[src/rtl/stereo_sad_disparity.sv]
`default_nettype none
// ============================================================================
// Module      : stereo_sad_disparity
// Description : Streaming horizontal-window SAD block matcher. Emits the
//               winning disparity, a confidence flag and the RAM write address.
//               Optional macro STEREO_SAD_COST_THRESH_EN gates conf_out on the
//               winning cost being <= COST_THRESH.
// Revision    : 1.0 - initial release
// ============================================================================
module stereo_sad_disparity #(
    parameter int PIX_W       = 4,
    parameter int MAX_DISP    = 16,
    parameter int WIN         = 5,
    parameter int ADDR_W      = 17,
    parameter int COST_THRESH = 40
) (
    input  logic                        clk,
    input  logic                        reset_n,
    input  logic                        in_valid,
    input  logic                        line_start,
    input  logic                        frame_start,
    input  logic [PIX_W-1:0]            left_in,
    input  logic [PIX_W-1:0]            right_in,
    output logic                        out_valid,
    output logic [$clog2(MAX_DISP)-1:0] disp_out,
    output logic                        conf_out,
    output logic [ADDR_W-1:0]           out_addr
);

    localparam int c_disp_w = $clog2(MAX_DISP);
    localparam int c_cost_w = PIX_W + $clog2(WIN) + 1;
    // Only needs to reach the largest eligibility threshold before saturating.
    localparam int c_col_w  = $clog2(MAX_DISP + WIN);

    logic [c_col_w-1:0]  r_col;
    logic [c_col_w-1:0]  w_col;
    logic [PIX_W-1:0]    r_rsh [MAX_DISP-1];
    logic [MAX_DISP-1:0] w_elig;
    logic [MAX_DISP-1:0] r_s1_elig;
    logic                r_s1_valid;
    logic                r_s1_frame;
    logic [c_cost_w-1:0] w_cost [MAX_DISP];
    logic [c_cost_w-1:0] w_best_cost;
    logic [c_disp_w-1:0] w_best_d;
    logic                w_conf;
    logic [ADDR_W-1:0]   r_addr;

    assign w_col = line_start ? '0 : r_col;

    always_ff @(posedge clk or negedge reset_n) begin
        if (!reset_n) begin
            for (int i = 0; i < MAX_DISP - 1; i++) r_rsh[i] <= '0;
        end else if (in_valid) begin
            r_rsh[0] <= right_in;
            for (int i = 1; i < MAX_DISP - 1; i++) r_rsh[i] <= r_rsh[i-1];
        end
    end

    generate
        for (genvar d = 0; d < MAX_DISP; d++) begin : g_disp
            localparam logic [c_col_w-1:0] c_min_col = c_col_w'(d + WIN - 1);

            logic [PIX_W-1:0]    w_rpix;
            logic [PIX_W-1:0]    w_diff;
            logic [PIX_W-1:0]    r_ring [WIN];
            logic [c_cost_w-1:0] r_sum;

            if (d == 0) begin : g_d0
                assign w_rpix = right_in;
            end else begin : g_dn
                assign w_rpix = r_rsh[d-1];
            end

            assign w_diff    = (left_in > w_rpix) ? left_in - w_rpix : w_rpix - left_in;
            assign w_elig[d] = (w_col >= c_min_col);
            assign w_cost[d] = r_s1_elig[d] ? r_sum : '1;

            // A line start discards the previous line's window contents.
            always_ff @(posedge clk or negedge reset_n) begin
                if (!reset_n) begin
                    for (int k = 0; k < WIN; k++) r_ring[k] <= '0;
                    r_sum <= '0;
                end else if (in_valid) begin
                    r_ring[0] <= w_diff;
                    for (int k = 1; k < WIN; k++) r_ring[k] <= line_start ? '0 : r_ring[k-1];
                    r_sum <= line_start ? c_cost_w'(w_diff)
                                        : r_sum + c_cost_w'(w_diff) - c_cost_w'(r_ring[WIN-1]);
                end
            end
        end
    endgenerate

    // Strict less-than keeps the smallest d on ties and d=0 when nothing is eligible.
    always_comb begin
        w_best_cost = '1;
        w_best_d    = '0;
        for (int i = 0; i < MAX_DISP; i++) begin
            if (w_cost[i] < w_best_cost) begin
                w_best_cost = w_cost[i];
                w_best_d    = c_disp_w'(i);
            end
        end
    end

`ifdef STEREO_SAD_COST_THRESH_EN
    assign w_conf = r_s1_elig[0] && (int'(w_best_cost) <= COST_THRESH);
`else
    assign w_conf = r_s1_elig[0];
`endif

    always_ff @(posedge clk or negedge reset_n) begin
        if (!reset_n) begin
            r_col      <= '0;
            r_s1_valid <= 1'b0;
            r_s1_frame <= 1'b0;
            r_s1_elig  <= '0;
            r_addr     <= '0;
            out_valid  <= 1'b0;
            disp_out   <= '0;
            conf_out   <= 1'b0;
            out_addr   <= '0;
        end else begin
            r_s1_valid <= in_valid;
            r_s1_frame <= in_valid & frame_start;
            out_valid  <= r_s1_valid;
            if (in_valid) begin
                r_s1_elig <= w_elig;
                r_col     <= (&w_col) ? w_col : w_col + c_col_w'(1);
            end
            if (r_s1_valid) begin
                disp_out <= w_best_d;
                conf_out <= w_conf;
                out_addr <= r_s1_frame ? '0 : r_addr;
                r_addr   <= (r_s1_frame ? '0 : r_addr) + ADDR_W'(1);
            end
        end
    end

endmodule
`default_nettype wire

[config.mk]
export PLATFORM = ihp-sg13g2
export DESIGN_NAME = stereo_sad_disparity
export DESIGN_NICKNAME = d
export VERILOG_FILES = /design/src/rtl/stereo_sad_disparity.sv
export SDC_FILE = /design/constraint.sdc
export NUM_CORES = 2
export LEC_CHECK = 0
export BUFFER_PORTS_ARGS = -buffer_cell sg13g2_buf_2
export CAP_MARGIN = 20
export CELL_PAD_IN_SITES_DETAIL_PLACEMENT = 0
export CELL_PAD_IN_SITES_GLOBAL_PLACEMENT = 1
export CORE_MARGIN = 20
export CORE_UTILIZATION = 51
export DETAILED_ROUTE_END_ITERATION = 8
export GPL_TIMING_DRIVEN = 1
export HOLD_SLACK_MARGIN = 0.05
export PLACE_DENSITY = 0.85
export SYNTH_ARGS = -nofsm -noshare
export SYNTH_HDL_FRONTEND = slang
export SYNTH_SLANG_ARGS = --single-unit
[constraint.sdc]
create_clock -name clk -period 9.56 [get_ports clk]
set_clock_uncertainty 0.05 [all_clocks]
set_input_delay 0.478 -clock clk [delete_from_list [all_inputs] [get_ports clk]]
set_output_delay 0.478 -clock clk [all_outputs]
set_load 0.01 [all_outputs]
==> impl_metrics.toml <==
[yosys]
syn_nets = 5578
synth.distinct_cells = 42
ys_ff_latch = 570
synth_area_um2 = 77500
syn_avg_cell_area_um2 = 13.9
synth_cells = 5565
ys_seq_area_frac = 0.360
yosys_warnings = 1
ys.flop_type = "dfrbpq_1"

[place]
gp_congestion = 0.497
pre_cts_ws_ns = -0.538
dpl.hpwl_mm = 119
placed_area_um2 = 75200
io_buffers = 35

[worst_setup_path]
cp.required_ns = 9.74
cp_slowest_stage_delay_ns = 0.27
crit_slowest_cell = "or4_1"
path_common_cell = "buf_1"
cp_max_fo = 8
crit_type = "flop to flop"
startpoint_type = "flop"
worstSetupEndpointType = "flop"
crit_arrival_ns = 9.57

[timing]
final_max_slew_viol_count = 0
fmax_mhz = 107
slew_headroom = 0.738
setup_viol_count_final = 0
fin_crit_ns = 9.38
tightest_slew_ns = 0.657
fin_ws_ns = 0.179
drv_fanout = 1
finalHoldViolations = 0
period_share = 0.981

[cells_and_area]
layout.nets = 5579
nFillCells = 8469
finish.utilization = 0.539
n_antenna_cell = 0
syn_to_final_growth_pct = 4.31
drive_gt1_frac = 0.0513
fin_area_um2 = 80900

[grt]
grt.metal3_usage = 0.193
grt_pass1_wl_mm = 241
grt.busiest_layer = "Metal2"
grtUsagemetal2 = 0.227
grt_usage = 0.104
grt_max_degree = 17
grt_pass1_vias = 37311
grt-ovfl-total = 0
grtUsagemetal4 = 0.000812
antenna_found_initial = 0

[route]
ant_nets = 0
wl_per_cell_um = 27.7
drt_iter0_drc = 1987
wl_metal3_mm = 77.1
viasPerCell = 6.82
wl_metal4_mm = 5.11
route.detailed.drc = 0
wl_metal2_mm = 71.8
drt-total-wl_mm = 154
drt_pass1_iterations = 5
vias = 38021

[pwr]
ir_drop_v = 0.00753
power.leakage_nw = 4760
powerDensity_nw_per_um2 = 153

[clock_network]
clkSlewWorstSetupHoldPaths_ns = 0.03
cts_tree = "built"
cts_buffers = 89
cts_root_buffer = "buf_16"
cts.htree.levels = 4
clk_latency_ns = 0.37
clockBufferDepth = 3
numClockSinks = 570

[floorplan]
io_pins = 36
dieArea_um2 = 185000
initial_core_util = 0.517
fp.dieW_um = 430
num_rows = 102
coreArea_um2 = 150000
chipHeight_um = 430
tap_cells = 0

[outcome]
violations = "fanout limit"
status = "finished, violations left"

[worst_hold_path]
hp-class = "input pin to flop"

[job]
drv_cap = 0
[sequential cells by signal, indices dropped and copies added, names as in the netlist]
| register | count |
|---|---|
| conf_out | 1 |
| out_valid | 1 |
| disp_out | 4 |
| r_s1_elig | 16 |
| g_disp.r_ring | 320 |
| g_disp.w_rpix | 60 |
| r_s1_frame | 1 |
| r_addr | 17 |
| out_addr | 17 |
| g_disp.r_sum | 128 |
| r_s1_valid | 1 |
| r_col | 4 |
[placed cells by master, fill, tap and decap left out, types with 77 or more instances in the layout]
cell type,instances
buf_1,563
dfrbpq_1,559
o21ai_1,555
nand2_1,399
a21oi_1,397
nor2_1,395
a21o_1,350
and3_1,253
nand2b_1,245
mux2_1,208
inv_1,186
xnor2_1,169
nor3_1,160
nor2b_1,158
nand3_1,127
a22oi_1,105
a221oi_1,105
and2_1,98
buf_16,98
buf_2,77
[metal layers]
metal / vias up / part of all wire
Metal3: 1018 / 0.50
Metal5: - / 0.00071
Metal2: 17632 / 0.47
Metal1: 19359 / -
Metal4: 12 / 0.033
[critical path, delay by kind of cell, from the launching register on]
kind                   cells  cell delay, ns
AND/OR/NAND/NOR           22            2.92
multiplexers               5            0.90
buffers and inverters     20            2.20
AO/OA/AOI/OAI             21            2.96
flip-flops                 1            0.24
[layout make-up]
cell class	instances	area, um^2	area share
clock buffer	98	4450	0.0550
inverter	192	1060	0.0131
multi-input combinational	4058	42300	0.524
sequential	570	27900	0.346
timing repair buffer	655	5080	0.0628
[cells by family after synthesis]
logic type	count (synthesis)	share of synthesized area
XOR/XNOR	230	0.0431
AND/OR/NAND/NOR	2069	0.242
buffers and inverters	937	0.0958
multiplexers	219	0.0514
flip-flops	570	0.360
AO/OA/AOI/OAI	1540	0.207
[through the flow]
step / TNS [ns] / hold slack, ns / power [mW] / instances
floorplan: 0 / 0.141 / 8.97 / 5565
global placement: -0.448 / 0.226 / 9.68 / 5362
detailed placement: -2.10 / 0.233 / 9.78 / 5362
CTS: 0 / 0.156 / 12.1 / 5477
global route: -1.02 / 0.0550 / 13.1 / 5573
finish: 0 / 0.212 / 12.4 / 5573
[cell usage after synthesis (14+ instances only)]
| cell type | count | area share |
|---|---|---|
| nand2b_1 | 246 | 0.029 |
| a21o_1 | 354 | 0.058 |
| nand4_1 | 38 | 0.0053 |
| or2_1 | 62 | 0.0073 |
| nand2_1 | 402 | 0.038 |
| a221oi_1 | 105 | 0.020 |
| a21oi_1 | 409 | 0.048 |
| nor3_1 | 165 | 0.019 |
| nor4_1 | 34 | 0.0048 |
| a22oi_1 | 105 | 0.015 |
| nand3_1 | 127 | 0.015 |
| and2_1 | 99 | 0.012 |
| inv_1 | 186 | 0.013 |
| o21ai_1 | 555 | 0.065 |
| or4_1 | 20 | 0.0037 |
| mux2_1 | 214 | 0.050 |
| xor2_1 | 61 | 0.011 |
| buf_1 | 618 | 0.058 |
| dfrbpq_1 | 570 | 0.36 |
| buf_4 | 43 | 0.0081 |
| nand3b_1 | 14 | 0.0023 |
| xnor2_1 | 169 | 0.032 |
| and4_1 | 18 | 0.0034 |
| nor2b_1 | 158 | 0.018 |
| buf_2 | 56 | 0.0066 |
| buf_8 | 24 | 0.0073 |
| nor2_1 | 398 | 0.037 |
| and3_1 | 254 | 0.042 |
[power by group]
| part | internal, mW | switching (mW) |
|---|---|---|
| Clock | 1.49 | 0.763 |
| Sequential | 4.01 | 0.393 |
| Combinational | 2.46 | 3.29 |
| Total | 7.96 | 4.44 |
[repair_timing]
action                     CTS  global route
setup buffers               17            96
hold buffers                 0             1
resized for setup            4            79
setup endpoints to repair    4             4
pin swaps                   13            97
hold endpoints to repair     0             1
[worst paths after layout]
check                                    start               endpoint  slack [ns]  cells after the start
setup / recovery                  r_s1_elig[1]            disp_out[2]        0.18                     68
hold / removal                        in_valid             r_s1_valid        0.21                      1
setup reg to reg                  r_s1_elig[1]            disp_out[2]        0.18                     68
hold reg to reg            g_disp[6].r_ring[6]    g_disp[6].r_ring[2]        0.24                      2
min in group asynchronous              reset_n  g_disp[12].r_ring[12]        0.39                      1
max in group asynchronous              reset_n    g_disp[4].w_rpix[1]        7.29                      8
(Power assumes the default switching activity.)
